==> src/rtl/fb_loader.sv <==
// fb_loader: host-link frame loader for the HUB75 row-scan driver.
//
// Accepts a framed byte stream (SYNC_BYTE, then WORDS little-endian 16-bit pixel words), writes
// each word into the back bank of a double-buffered frame memory and, once the frame is complete,
// requests a bank swap. The scan driver acknowledges at its own end of frame, so the display never
// shows a torn image. A stalled host link aborts the frame after TIMEOUT idle cycles.
//
// Ports:
//   clk, rst              system clock; asynchronous active-high reset
//   rx_data/rx_valid      incoming byte and its valid
//   rx_ready              loader can accept a byte (low only while a swap is pending)
//   fb_wen/fb_addr        frame memory write strobe (one cycle per word) and word address
//   fb_wdata              pixel word {hi, lo}
//   fb_bank               bank being written (always the bank not on display)
//   display_bank          bank the scan driver must read
//   swap_req/swap_ack     frame complete / scan driver accepts the swap
//   frame_done            one-cycle pulse when a swap completes
//   err_timeout           one-cycle pulse when a frame is aborted by the idle timeout
module fb_loader #(
   parameter int unsigned ADDR_W    = 8,
   parameter int unsigned WORDS     = 256,
   parameter logic [7:0]  SYNC_BYTE = 8'hA5,
   parameter int unsigned TIMEOUT   = 50000,
   parameter int unsigned TO_W      = 16
) (
   input  logic              clk,
   input  logic              rst,
   input  logic [7:0]        rx_data,
   input  logic              rx_valid,
   output logic              rx_ready,
   output logic              fb_wen,
   output logic [ADDR_W-1:0] fb_addr,
   output logic [15:0]       fb_wdata,
   output logic              fb_bank,
   output logic              display_bank,
   output logic              swap_req,
   input  logic              swap_ack,
   output logic              frame_done,
   output logic              err_timeout
);

   localparam logic [ADDR_W-1:0] LastWord = ADDR_W'(WORDS - 1);
   localparam logic [TO_W-1:0]   ToLast   = TO_W'(TIMEOUT - 1);

   typedef enum logic [1:0] {StIdle, StLo, StHi, StSwap} state_e;

   state_e            state_q, state_d;
   logic [ADDR_W-1:0] word_cnt_q, word_cnt_d;
   logic [TO_W-1:0]   to_cnt_q, to_cnt_d;
   logic [7:0]        lo_q, lo_d;
   logic              fb_wen_d;
   logic [ADDR_W-1:0] fb_addr_d;
   logic [15:0]       fb_wdata_d;
   logic              swap_req_d, frame_done_d, err_timeout_d, display_bank_d;
   logic              accept;
   logic              to_hit;

   // Held low during reset so no byte is consumed while the loader is being cleared.
   assign rx_ready = ~rst & (state_q != StSwap);
   assign accept   = rx_valid & rx_ready;
   assign fb_bank  = ~display_bank;
   assign to_hit   = (to_cnt_q == ToLast);

   always_comb begin
      state_d        = state_q;
      word_cnt_d     = word_cnt_q;
      to_cnt_d       = '0;              // cleared on any accepted byte and outside LO/HI
      lo_d           = lo_q;
      fb_wen_d       = 1'b0;
      fb_addr_d      = fb_addr;
      fb_wdata_d     = fb_wdata;
      swap_req_d     = 1'b0;
      frame_done_d   = 1'b0;
      err_timeout_d  = 1'b0;
      display_bank_d = display_bank;

      unique case (state_q)
         StIdle: begin
            if (accept && rx_data == SYNC_BYTE) begin
               state_d    = StLo;
               word_cnt_d = '0;
            end
         end
         StLo: begin
            if (accept) begin
               lo_d    = rx_data;
               state_d = StHi;
            end else if (to_hit) begin
               err_timeout_d = 1'b1;
               state_d       = StIdle;
            end else begin
               to_cnt_d = to_cnt_q + TO_W'(1);
            end
         end
         StHi: begin
            if (accept) begin
               fb_wen_d   = 1'b1;
               fb_addr_d  = word_cnt_q;
               fb_wdata_d = {rx_data, lo_q};
               if (word_cnt_q == LastWord) begin
                  state_d = StSwap;
               end else begin
                  word_cnt_d = word_cnt_q + ADDR_W'(1);
                  state_d    = StLo;
               end
            end else if (to_hit) begin
               err_timeout_d = 1'b1;
               state_d       = StIdle;
            end else begin
               to_cnt_d = to_cnt_q + TO_W'(1);
            end
         end
         StSwap: begin
            // Ack only counts once swap_req is visible, so an ack already high on entry
            // completes the swap one cycle after swap_req rises.
            if (swap_req && swap_ack) begin
               display_bank_d = ~display_bank;
               frame_done_d   = 1'b1;
               state_d        = StIdle;
            end else begin
               swap_req_d = 1'b1;
            end
         end
         default: state_d = StIdle;
      endcase
   end

   always_ff @(posedge clk or posedge rst) begin
      if (rst) begin
         state_q      <= StIdle;
         word_cnt_q   <= '0;
         to_cnt_q     <= '0;
         lo_q         <= '0;
         fb_wen       <= 1'b0;
         fb_addr      <= '0;
         fb_wdata     <= '0;
         swap_req     <= 1'b0;
         frame_done   <= 1'b0;
         err_timeout  <= 1'b0;
         display_bank <= 1'b0;
      end else begin
         state_q      <= state_d;
         word_cnt_q   <= word_cnt_d;
         to_cnt_q     <= to_cnt_d;
         lo_q         <= lo_d;
         fb_wen       <= fb_wen_d;
         fb_addr      <= fb_addr_d;
         fb_wdata     <= fb_wdata_d;
         swap_req     <= swap_req_d;
         frame_done   <= frame_done_d;
         err_timeout  <= err_timeout_d;
         display_bank <= display_bank_d;
      end
   end

endmodule

==> config.mk <==
export PLATFORM = ihp-sg13g2
export DESIGN_NAME = fb_loader
export DESIGN_NICKNAME = d
export VERILOG_FILES = /design/src/rtl/fb_loader.sv
export SDC_FILE = /design/constraint.sdc
export NUM_CORES = 1
export LEC_CHECK = 0
export ABC_CLOCK_PERIOD_IN_PS = 2450
export BUFFER_PORTS_ARGS = -buffer_cell sg13g2_buf_4
export CAP_MARGIN = 40
export CORE_UTILIZATION = 56
export DETAILED_ROUTE_END_ITERATION = 12
export GPL_ROUTABILITY_DRIVEN = 0
export MAX_ROUTING_LAYER = Metal4
export PLACE_DENSITY = 0.86
export REMOVE_ABC_BUFFERS = 1
export SYNTH_ARGS = -nofsm -noshare
export SYNTH_HDL_FRONTEND = slang
export SYNTH_SLANG_ARGS = --single-unit
==> constraint.sdc <==
create_clock -name clk -period 2.45 [get_ports clk]
set_input_delay 0.3675 -clock clk [delete_from_list [all_inputs] [get_ports clk]]
set_output_delay 0.3675 -clock clk [all_outputs]
set_load 0.01 [all_outputs]
==> results.sh, run 1 <==
export IMPL_synthesized_area_fraction_occupied_by_ao_oa_aoi_and_oai_cells=0.04915
export IMPL_crit_slowest_cell="buf_1"
export IMPL_antenna_cells=0
export IMPL_cts_repair_resize_count=0
export IMPL_vias_per_cell=6.360
export IMPL_synthSimpleGateAreaFrac=0.1664
export IMPL_path_common_cell="buf_1"
export IMPL_clk_root_buffer_cell="buf_4"
export IMPL_worst_clock_skew_ns=0.004966
export IMPL_worst_hold_path_endpoint="frame_done$_DFF_PP0_"
export IMPL_chipWidth_um=131.4
export IMPL_detailedRoute_firstPassIterationCount=4
export IMPL_min_path_cells=2
export IMPL_layout_cell_area_non_filler_um2=6249
export IMPL_worst_setup_hold_path_clk_slew_ns=0.03
export IMPL_row_cnt=25
export IMPL_vdd_ir_drop_max_v=0.004226
export IMPL_floorplan_io_pins=43
export IMPL_synthMuxAreaShare=0.1193
export IMPL_r2r_cells=6
export IMPL_path_buf_inv=3
export IMPL_rsz0062_at_grt="false"
export IMPL_clockBufferDepth=2
export IMPL_postSynthRegisterBits=63
export IMPL_leakage_power_nw=221.2
export IMPL_maxSlewHeadroom=0.8450
export IMPL_drt_total_wl_mm=8.517
export IMPL_clock_sinks=63
export IMPL_largest_family_of_logic_cells_by_synthesized_area="simple AND/OR/NAND/NOR gates"
export IMPL_cts_htree_levels=4
export IMPL_drc=0
export IMPL_critPathArrivalTime_ns=1.59
export IMPL_initial_standard_cell_utilization_of_the_core=0.5734
export IMPL_max_cap_violations=0
export IMPL_placed_standard_cell_area_um2=5851
export IMPL_post_synth_cell_area_avg_um2=20.89
export IMPL_cts_setup_buffers=0
export IMPL_first_global_vias=2110
export IMPL_route_antenna_remaining_nets=0
export IMPL_worstSetupStartpoint="state_q[0]$_DFFE_PP0P_"
export IMPL_clock_latency_ns=0.33
export IMPL_run_status="finished with violations"
export IMPL_layout_drive_gt1_share=0.2019
export IMPL_library_cell_with_the_largest_summed_area_after_synthesis="dfrbpq_1"
export IMPL_synth_top_area_frac=0.5933
export IMPL_number_of_max_fanout_violations_in_the_final_report=1
export IMPL_timing_reg2reg_setup_slack_ns=1.06
export IMPL_post_synth_most_frequent_cells="dfrbpq_1, mux2_1, nor2_1"
export IMPL_finalMaxSlewViolations=0
export IMPL_worstSetupEndpointType="flop"
export IMPL_power_total_mw=3.329
export IMPL_seq_area_frac_synth=0.5933
export IMPL_setup_viol=0
export IMPL_reg2reg_capture_point="fb_wdata[11]$_DFFE_PP0P_"
export IMPL_route_detailed_wl_per_inst_um=26.87
export IMPL_synthXorXnorAreaFrac=0.04186
export IMPL_tightestPinTransition_ns=0.3887
export IMPL_well_tap_count=0
export IMPL_min_delay_startpoint="swap_ack"
export IMPL_synthesis_to_finish_area_growth_pct=20.13
export IMPL_dp_hpwl_mm=6.510
export IMPL_timing_hold_worst_class="input pin to flop"
export IMPL_pin_count_of_the_biggest_net_entering_global_routing=17
export IMPL_crit_family="buffers and inverters"
export IMPL_antenna_found_initial=0
export IMPL_clock_fmax_mhz=721.2
export IMPL_crit_chain="nand2b_2, nor2_2, buf_1, buf_1, buf_1, mux2_1"
export IMPL_syn_instance_count=249
export IMPL_die_area_um2=17260
export IMPL_aggregate_global_route_resource_usage=0.1009
export IMPL_die_h_um=131.4
export IMPL_nNetsFinal=330
export IMPL_cts_tree="built"
export IMPL_critical_path_class="flop to flop"
export IMPL_post_synthesis_cell_area_um2=5202
export IMPL_most_used_standard_cell_by_instance_count_after_synthesis="dfrbpq_1"
export IMPL_violations="fanout limit"
export IMPL_ys_dominant_reg_cell="dfrbpq_1"
export IMPL_number_of_buffers_inserted_for_hold_repair_after_clock_tree_synthesis=0
export IMPL_grt_first_pass_wirelength_mm=13.67
export IMPL_utilization=0.6888
export IMPL_synth_cell_types=31
export IMPL_synth_area_top_cells="dfrbpq_1, mux2_1, xnor2_1"
export IMPL_crit_path_start_kind="flop"
export IMPL_crit_required_ns=2.66
export IMPL_routed_via_count=2016
export IMPL_tritoncts_num_buffers=17
export IMPL_core_region_area_um2=9072
export IMPL_yosys_warnings=1
export IMPL_rr_startpoint="state_q[0]$_DFFE_PP0P_"
export IMPL_cellPowerDensity_nw_per_um2=532.8
export IMPL_min_period_over_period=0.5659
export IMPL_port_buffer_count=42
export IMPL_globalRouteOverflowTotal=0
export IMPL_worst_hold_slack_ns=0.2415
export IMPL_final_min_clock_period_ns=1.387
export IMPL_path_max_fanout=8
export IMPL_biggest_cell_delay_along_the_critical_path_ns=0.24
export IMPL_drt_initial_drc_count=128
export IMPL_timing_final_hold_violations=0
export IMPL_final_setup_tns_ns=0
-- registers in the layout, summed over array words and instances (netlist names) --
register      cells
err_timeout       1
to_cnt_q         16
display_bank      1
fb_wdata         16
swap_req          1
state_q           2
word_cnt_q        8
fb_wen            1
fb_addr           8
lo_q              8
frame_done        1
-- worst max path at each step --
stage | depth (start not counted) | to | slack (ns)
after global routing | 4 | to_cnt_q[15]$_DFF_PP0_ | 0.92
after CTS | 6 | fb_wdata[11]$_DFFE_PP0P_ | 1.06
after global placement | 7 | fb_wdata[4]$_DFFE_PP0P_ | 0.95
final | 6 | fb_wdata[11]$_DFFE_PP0P_ | 1.06
after detailed placement | 7 | fb_wdata[11]$_DFFE_PP0P_ | 0.90
after floorplan | 3 | state_q[0]$_DFFE_PP0P_ | 0.59
-- cell type report --
cell class | instances | area [µm²]
multi-input cells | 164 | 1960
flip-flops and latches | 63 | 3086
inverters | 12 | 65.32
clock inverters | 1 | 5.443
clock buffers | 17 | 391.9
repair buffers | 60 | 740.3
fillers | 407 | 2823
-- logic make-up (layout without fill, tap and decap cells) --
kind of cell / count (synthesis) / count (layout)
multiplexers: 34 / 34
XOR/XNOR: 15 / 15
flip-flops: 63 / 63
AND/OR/NAND/NOR: 93 / 93
buffers and inverters: 22 / 90
AO/OA/AOI/OAI: 22 / 22
-- through the flow --
step,cells,worst slack (ns)
after floorplan,239,0.5877
after global placement,299,0.9465
after detailed placement,299,0.8986
after CTS,317,1.062
after global routing,317,0.9202
final,317,1.063
-- report_power, final --
group          switching (mW)  internal, mW  total [mW]
registers               0.148          1.81        1.96
clock network           0.268         0.492       0.759
logic                   0.235         0.373       0.608
total                   0.651          2.68        3.33
-- layer usage --
metal	wire, µm	GRT usage	vias up	share of wire
Metal1	-	-	1069	-
Metal2	4860	0.1946	908	0.57
Metal3	3508	0.1061	39	0.41
Metal4	149	0.0002733	0	0.017
Metal5	0	-	-	0
-- layout by cell type (no fill, tap or decap), types with 3 or more instances in the layout --
cell type  netlist  layout
nor2b_1          7       7
dfrbpq_1        63      63
nor3_1           5       5
a22oi_1          4       4
nor2_1          18      18
a221oi_1         5       5
nor4_1           9       9
nand3_1          9       9
nand3b_1         3       3
xor2_1           5       5
buf_4            1      43
nand2_1         14      14
a21o_1           6       6
buf_1            3      18
buf_8            0      16
and4_1           3       3
xnor2_1         10      10
mux2_1          32      32
nand2b_1         5       5
and2_1           3       3
nand4_1          9       9
a21oi_1          5       5
inv_1           12      13
Power figures use the tool's default switching activity.
==> run 2, diff against run 1 <==
--- a/config.mk
+++ b/config.mk
@@ -5,14 +5,14 @@
 export SDC_FILE = /design/constraint.sdc
 export NUM_CORES = 1
 export LEC_CHECK = 0
-export ABC_CLOCK_PERIOD_IN_PS = 2450
+export ABC_CLOCK_PERIOD_IN_PS = 1200
 export BUFFER_PORTS_ARGS = -buffer_cell sg13g2_buf_4
 export CAP_MARGIN = 40
-export CORE_UTILIZATION = 56
+export CORE_UTILIZATION = 51
 export DETAILED_ROUTE_END_ITERATION = 12
 export GPL_ROUTABILITY_DRIVEN = 0
 export MAX_ROUTING_LAYER = Metal4
-export PLACE_DENSITY = 0.86
+export PLACE_DENSITY = 0.82
 export REMOVE_ABC_BUFFERS = 1
 export SYNTH_ARGS = -nofsm -noshare
 export SYNTH_HDL_FRONTEND = slang
==> constraint.sdc (replaced) <==
create_clock -name clk -period 1.2 [get_ports clk]
set_input_delay 0.18 -clock clk [delete_from_list [all_inputs] [get_ports clk]]
set_output_delay 0.18 -clock clk [all_outputs]
set_load 0.01 [all_outputs]
==> run 2 against run 1 <==
  * The run still ends with fanout limit unresolved
  * Power increased by 110%
  * Sequential power increased by 100%
  * Die area increased by 7.1%
  * Worst hold slack got worse by 0.19 ns
  * Fmax increased by 24%
  * Clock skew decreased by 0.0011 ns
  * Sequential cell count unchanged
  * Sequential share of layout area decreased by 1.5 points
  * Via count increased by 3.6%
  * Worst setup slack got worse by 0.98 ns
  * Count of clock-buffer cells in the layout unchanged
  * Critical endpoint is now word_cnt_q[1]$_DFFE_PP0P_
==> results.sh, run 2 (synthesis results as in run 1) <==
export IMPL_worst_hold_path_endpoint="fb_wdata[14]$_DFFE_PP0P_"
export IMPL_finalMaxSlewViolations=0
export IMPL_timing_final_hold_violations=0
export IMPL_antenna_cells=0
export IMPL_antenna_found_initial=0
export IMPL_violations="fanout limit"
export IMPL_number_of_max_fanout_violations_in_the_final_report=1
export IMPL_row_cnt=26
export IMPL_timing_hold_worst_class="input pin to flop"
export IMPL_die_h_um=136.0
export IMPL_worst_setup_hold_path_clk_slew_ns=0.03
export IMPL_leading_cell_type_in_the_layout_fill_and_taps_excluded="dfrbpq_1"
export IMPL_setup_viol=0
export IMPL_drt_total_wl_mm=9.054
export IMPL_crit_slowest_cell="dfrbpq_1"
export IMPL_final_min_clock_period_ns=1.119
export IMPL_biggest_cell_delay_along_the_critical_path_ns=0.23
export IMPL_cellPowerDensity_nw_per_um2=1070
export IMPL_most_common_layout_cells="dfrbpq_1, buf_4, mux2_1, buf_1, nor2_1"
export IMPL_route_detailed_wl_per_inst_um=27.19
export IMPL_clk_root_buffer_cell="buf_4"
export IMPL_rr_startpoint="state_q[0]$_DFFE_PP0P_"
export IMPL_reg2reg_capture_point="word_cnt_q[1]$_DFFE_PP0P_"
export IMPL_nNetsFinal=346
export IMPL_path_max_fanout=7
export IMPL_drc=0
export IMPL_timing_reg2reg_setup_slack_ns=0.08
export IMPL_rsz0062_at_grt="false"
export IMPL_crit_chain="nand2b_2, nor2_2, buf_8, buf_1, nand4_1, nand3b_1"
export IMPL_maxSlewHeadroom=0.8813
export IMPL_clock_latency_ns=0.33
export IMPL_utilization=0.6535
export IMPL_min_path_cells=2
export IMPL_dp_hpwl_mm=6.800
export IMPL_power_total_mw=6.897
export IMPL_r2r_cells=6
export IMPL_first_global_vias=2169
export IMPL_min_period_over_period=0.9327
export IMPL_die_area_um2=18490
export IMPL_floorplan_io_pins=43
export IMPL_route_antenna_remaining_nets=0
export IMPL_tritoncts_num_buffers=17
export IMPL_worst_hold_slack_ns=0.05166
export IMPL_cts_tree="built"
export IMPL_vdd_ir_drop_max_v=0.007372
export IMPL_min_delay_startpoint="rx_data[6]"
export IMPL_crit_required_ns=1.41
export IMPL_critical_path_class="flop to flop"
export IMPL_synthesis_to_finish_area_growth_pct=23.86
export IMPL_vias_per_cell=6.270
export IMPL_initial_standard_cell_utilization_of_the_core=0.5276
export IMPL_globalRouteOverflowTotal=0
export IMPL_clock_fmax_mhz=893.5
export IMPL_core_region_area_um2=9859
export IMPL_worst_clock_skew_ns=0.003828
export IMPL_crit_path_start_kind="flop"
export IMPL_detailedRoute_firstPassIterationCount=4
export IMPL_tightestPinTransition_ns=0.2975
export IMPL_aggregate_global_route_resource_usage=0.09934
export IMPL_layout_fillers=444
export IMPL_well_tap_count=0
export IMPL_chipWidth_um=136.0
export IMPL_critPathArrivalTime_ns=1.32
export IMPL_grt_first_pass_wirelength_mm=14.31
export IMPL_run_status="finished with violations"
export IMPL_clockBufferDepth=2
export IMPL_worstSetupEndpointType="flop"
export IMPL_routed_via_count=2088
export IMPL_cts_htree_levels=4
export IMPL_leakage_power_nw=265.0
export IMPL_drt_initial_drc_count=169
export IMPL_pin_count_of_the_biggest_net_entering_global_routing=17
export IMPL_port_buffer_count=42
export IMPL_layout_drive_gt1_share=0.2282
export IMPL_clock_sinks=63
export IMPL_max_cap_violations=0
export IMPL_reg_top3="fb_wdata: 16 flops, to_cnt_q: 16 flops"
[run 2: cell types whose count changed in the layout (fill, tap and decap cells not counted)]
cell	previous run	this run
dfrbpq_2	0	1
nor4_2	0	1
buf_8	16	17
buf_4	43	49
buf_1	18	24
nor4_1	9	8
dfrbpq_1	63	62
buf_2	0	3
[run 2: power breakdown]
part,total (mW),internal [mW],switching (mW)
sequential,3.97,3.70,0.266
clock,1.57,1.00,0.570
combinational,1.35,0.806,0.546
[run 2: worst max-delay path, delay by kind of cell, from the launching register on]
kind / cells / cell delay [ns]
simple gates: 4 / 0.54
buf+inv: 2 / 0.22
flops: 1 / 0.23
[run 2: layout make-up]
class / count / area, µm² / share of cell area
flip-flops and latches: 63 / 3088 / 0.4793
multi-input cells: 164 / 1970 / 0.3058
repair buffers: 76 / 921.7 / 0.1431
clock buffers: 17 / 391.9 / 0.06083
inverters: 12 / 65.32 / 0.01014
clock inverters: 1 / 5.443 / 0.0008448
[run 2: how the worst max path moves through the flow]
| stage | start | endpoint | slack (ns) | cells past startpoint |
|---|---|---|---|---|
| floorplan | rst | state_q[0]$_DFFE_PP0P_ | -0.47 | 3 |
| global placement | to_cnt_q[1]$_DFF_PP0_ | to_cnt_q[15]$_DFF_PP0_ | 0.10 | 4 |
| detailed placement | to_cnt_q[1]$_DFF_PP0_ | to_cnt_q[12]$_DFF_PP0_ | 0.03 | 4 |
| CTS | to_cnt_q[1]$_DFF_PP0_ | to_cnt_q[12]$_DFF_PP0_ | 0.01 | 4 |
| global route | state_q[0]$_DFFE_PP0P_ | word_cnt_q[1]$_DFFE_PP0P_ | 0.008 | 6 |
| finish | state_q[0]$_DFFE_PP0P_ | word_cnt_q[1]$_DFFE_PP0P_ | 0.08 | 6 |
[run 2: metrics by stage]
stage / std cells / cell area, µm² / setup WS [ns] / TNS, ns
2_1_floorplan: 239 / 5111 / -0.4748 / -22.38
3_3_place_gp: 313 / 6015 / 0.1031 / 0
3_5_place_dp: 313 / 6015 / 0.02608 / 0
4_1_cts: 331 / 6412 / 0.01347 / 0
5_1_grt: 333 / 6443 / 0.008246 / 0
6_report: 333 / 6443 / 0.08079 / 0
[run 2: repair_timing]
item,CTS,global route
endpoints found under the setup margin,0,14
setup buffers,0,2
hold buffers,0,0
gates resized for setup,0,3
[run 2: metal layers]
layer   routed length, µm  GRT usage  part of all wire
Metal4                238  0.0002546             0.026
Metal3               3584     0.1010              0.40
Metal5                  0          -                 0
Metal2               5231     0.1963              0.58
==> run 3, diff against run 2 <==
--- a/config.mk
+++ b/config.mk
@@ -8,11 +8,11 @@
 export ABC_CLOCK_PERIOD_IN_PS = 1200
 export BUFFER_PORTS_ARGS = -buffer_cell sg13g2_buf_4
 export CAP_MARGIN = 40
-export CORE_UTILIZATION = 51
+export CORE_UTILIZATION = 30
 export DETAILED_ROUTE_END_ITERATION = 12
 export GPL_ROUTABILITY_DRIVEN = 0
 export MAX_ROUTING_LAYER = Metal4
-export PLACE_DENSITY = 0.82
+export PLACE_DENSITY = 0.55
 export REMOVE_ABC_BUFFERS = 1
 export SYNTH_ARGS = -nofsm -noshare
 export SYNTH_HDL_FRONTEND = slang
==> run 3 against run 2 <==
  * The run still ends with fanout limit unresolved
  * Critical path type unchanged
  * Design area is 0.87% higher
  * Highest routed layer unchanged
  * Final cell count is 1.5% higher
  * Largest cell class unchanged
  * Utilization is 27 points lower
  * Count of clock-buffer cells in the layout stayed put
  * Clock power hardly changed
  * Global-route usage is 3.3 points lower
  * Largest power group unchanged
==> results.sh, run 3 (synthesis results as in run 1) <==
export IMPL_critical_path_class="flop to flop"
export IMPL_cellPowerDensity_nw_per_um2=1057
export IMPL_antenna_cells=0
export IMPL_comb_power_share=0.199
export IMPL_drt_initial_drc_count=122
export IMPL_cts_htree_levels=4
export IMPL_violations="fanout limit"
export IMPL_first_global_vias=2248
export IMPL_initial_standard_cell_utilization_of_the_core=0.3089
export IMPL_crit_family="simple AND/OR/NAND/NOR gates"
export IMPL_row_cnt=34
export IMPL_aggregate_global_route_resource_usage=0.06611
export IMPL_cts_tree="built"
export IMPL_worst_clock_skew_ns=0.009825
export IMPL_most_common_layout_cells="dfrbpq_1, buf_4, mux2_1, buf_1, buf_8"
export IMPL_die_area_um2=27780
export IMPL_crit_chain="nand4_1, buf_1, nor4_1, buf_2, nand3_1, a21oi_1"
export IMPL_reg_top3="fb_wdata: 16 flops, to_cnt_q: 16 flops"
export IMPL_wl_metal4_um=113
export IMPL_biggest_cell_delay_along_the_critical_path_ns=0.22
export IMPL_vdd_ir_drop_max_v=0.005862
export IMPL_crit_required_ns=1.40
export IMPL_fin_ws_ns=0.1029
export IMPL_number_of_max_fanout_violations_in_the_final_report=1
export IMPL_r2r_cells=6
export IMPL_maxSlewHeadroom=0.8940
export IMPL_wire_length_on_metal3_mm=4.152
export IMPL_timing_hold_worst_class="input pin to flop"
export IMPL_leading_cell_type_in_the_layout_fill_and_taps_excluded="dfrbpq_1"
export IMPL_finalMaxSlewViolations=0
export IMPL_core_region_area_um2=16840
export IMPL_vias_per_cell=6.151
export IMPL_netSwitchingPower_mw=1.344
export IMPL_power_report_internal_total_mw=5.522
export IMPL_path_max_fanout=4
export IMPL_switching_share=0.1958
export IMPL_well_tap_count=0
export IMPL_floorplan_io_pins=43
export IMPL_clk_root_buffer_cell="buf_4"
export IMPL_timing_reg2reg_setup_slack_ns=0.10
export IMPL_setup_viol=0
export IMPL_nNetsFinal=351
export IMPL_die_h_um=166.7
export IMPL_drt_total_wl_mm=9.070
export IMPL_route_antenna_remaining_nets=0
export IMPL_path_buf_inv=2
export IMPL_min_path_cells=2
export IMPL_dp_worst_setup_slack_ns=0.1113
export IMPL_dp_hpwl_mm=6.946
export IMPL_run_status="finished with violations"
export IMPL_final_min_clock_period_ns=1.097
export IMPL_power_frac_clock=0.228
export IMPL_wl_metal2_mm=4.804
export IMPL_crit_path_start_kind="flop"
export IMPL_max_cap_violations=0
export IMPL_route_detailed_wl_per_inst_um=26.83
export IMPL_chipWidth_um=166.7
export IMPL_tightestPinTransition_ns=0.2658
export IMPL_rr_startpoint="to_cnt_q[2]$_DFF_PP0_"
export IMPL_clock_latency_ns=0.33
export IMPL_routed_via_count=2079
export IMPL_timing_final_hold_violations=0
export IMPL_drc=0
export IMPL_critPathArrivalTime_ns=1.30
export IMPL_synthesis_to_finish_area_growth_pct=24.94
export IMPL_clock_fmax_mhz=911.5
export IMPL_antenna_found_initial=0
export IMPL_pin_count_of_the_biggest_net_entering_global_routing=17
export IMPL_clockBufferDepth=2
export IMPL_worstSetupEndpointType="flop"
export IMPL_leakage_power_nw=690.5
export IMPL_port_buffer_count=42
export IMPL_detailedRoute_firstPassIterationCount=4
export IMPL_worstSetupStartpoint="to_cnt_q[2]$_DFF_PP0_"
export IMPL_seq_power_share=0.573
export IMPL_rsz0062_at_grt="true"
export IMPL_final_setup_tns_ns=0
export IMPL_reg2reg_capture_point="to_cnt_q[12]$_DFF_PP0_"
export IMPL_grt_first_pass_wirelength_mm=14.80
export IMPL_globalRouteOverflowTotal=0
export IMPL_tritoncts_num_buffers=17
export IMPL_number_of_buffers_inserted_for_hold_repair_after_clock_tree_synthesis=0
export IMPL_layout_drive_gt1_share=0.2308
export IMPL_worst_setup_hold_path_clk_slew_ns=0.03
export IMPL_min_period_over_period=0.9142
export IMPL_min_delay_startpoint="rx_data[2]"
export IMPL_crit_slowest_cell="dfrbpq_1"
export IMPL_worst_hold_path_endpoint="lo_q[2]$_DFFE_PP0P_"
export IMPL_clock_sinks=63
run 3: cell count changes in the layout (fill, tap and decap cells not counted), sizes merged:
cell / delta
buf: +5
run 3: layer usage:
| layer | share of wire | GRT usage |
|---|---|---|
| Metal5 | 0 | - |
| Metal4 | 0.012 | 0 |
| Metal3 | 0.46 | 0.07893 |
| Metal2 | 0.53 | 0.1153 |
run 3: final cells by class:
class                      instances  area [µm²]
inverter                          12       65.32
fill                            1022       10340
sequential                        63        3086
multi-input combinational        164        1965
clock inverter                     1       5.443
clock buffer                      17       391.9
timing repair buffer              81       985.2
run 3: how the worst max path moves through the flow:
| stage | to | slack, ns | cells after the start |
|---|---|---|---|
| after global routing | to_cnt_q[15]$_DFF_PP0_ | -0.03 | 5 |
| after floorplan | state_q[0]$_DFFE_PP0P_ | -0.47 | 3 |
| after CTS | rx_ready | 0.04 | 3 |
| after global placement | fb_wdata[13]$_DFFE_PP0P_ | 0.14 | 6 |
| after detailed placement | to_cnt_q[15]$_DFF_PP0_ | 0.11 | 5 |
| final | to_cnt_q[12]$_DFF_PP0_ | 0.10 | 6 |
run 3: worst reg2reg max path, stage by stage (launching register included):
cell and delay [ns]:
dfrbpq_1 0.22, nand4_1 0.18, buf_1 0.12, nor4_1 0.15
buf_2 0.12, nand3_1 0.08, a21oi_1 0.08
run 3: power by group through the flow:
| stage | Combinational (mW) | Sequential, mW | Clock (mW) |
|---|---|---|---|
| 3_5_place_dp | 1.38 | 3.97 | 0 |
| 6_report | 1.36 | 3.94 | 1.57 |
| 2_1_floorplan | 0.569 | 4.02 | 0 |
| 3_3_place_gp | 1.37 | 3.97 | 0 |
| 5_1_grt | 1.50 | 4.00 | 1.71 |
| 4_1_cts | 1.39 | 3.95 | 1.61 |
run 3: what timing repair did:
item                                    in CTS  in global routing
gates resized for setup                      0                  3
setup buffers                                0                  1
hold endpoints to repair                     0                  0
endpoints found under the setup margin       0                  3
run 3: per-stage QoR:
stage,utilization,power (mW),instances,hold slack (ns),area (µm²)
6_report,0.3859,6.867,338,0.04943,6499
3_5_place_dp,0.3613,5.355,319,0.3093,6086
2_1_floorplan,-,4.588,239,0.2833,5111
5_1_grt,0.3859,7.203,338,0.009630,6499
4_1_cts,0.3849,6.949,337,0.03420,6483
3_3_place_gp,0.3613,5.333,319,0.3064,6086
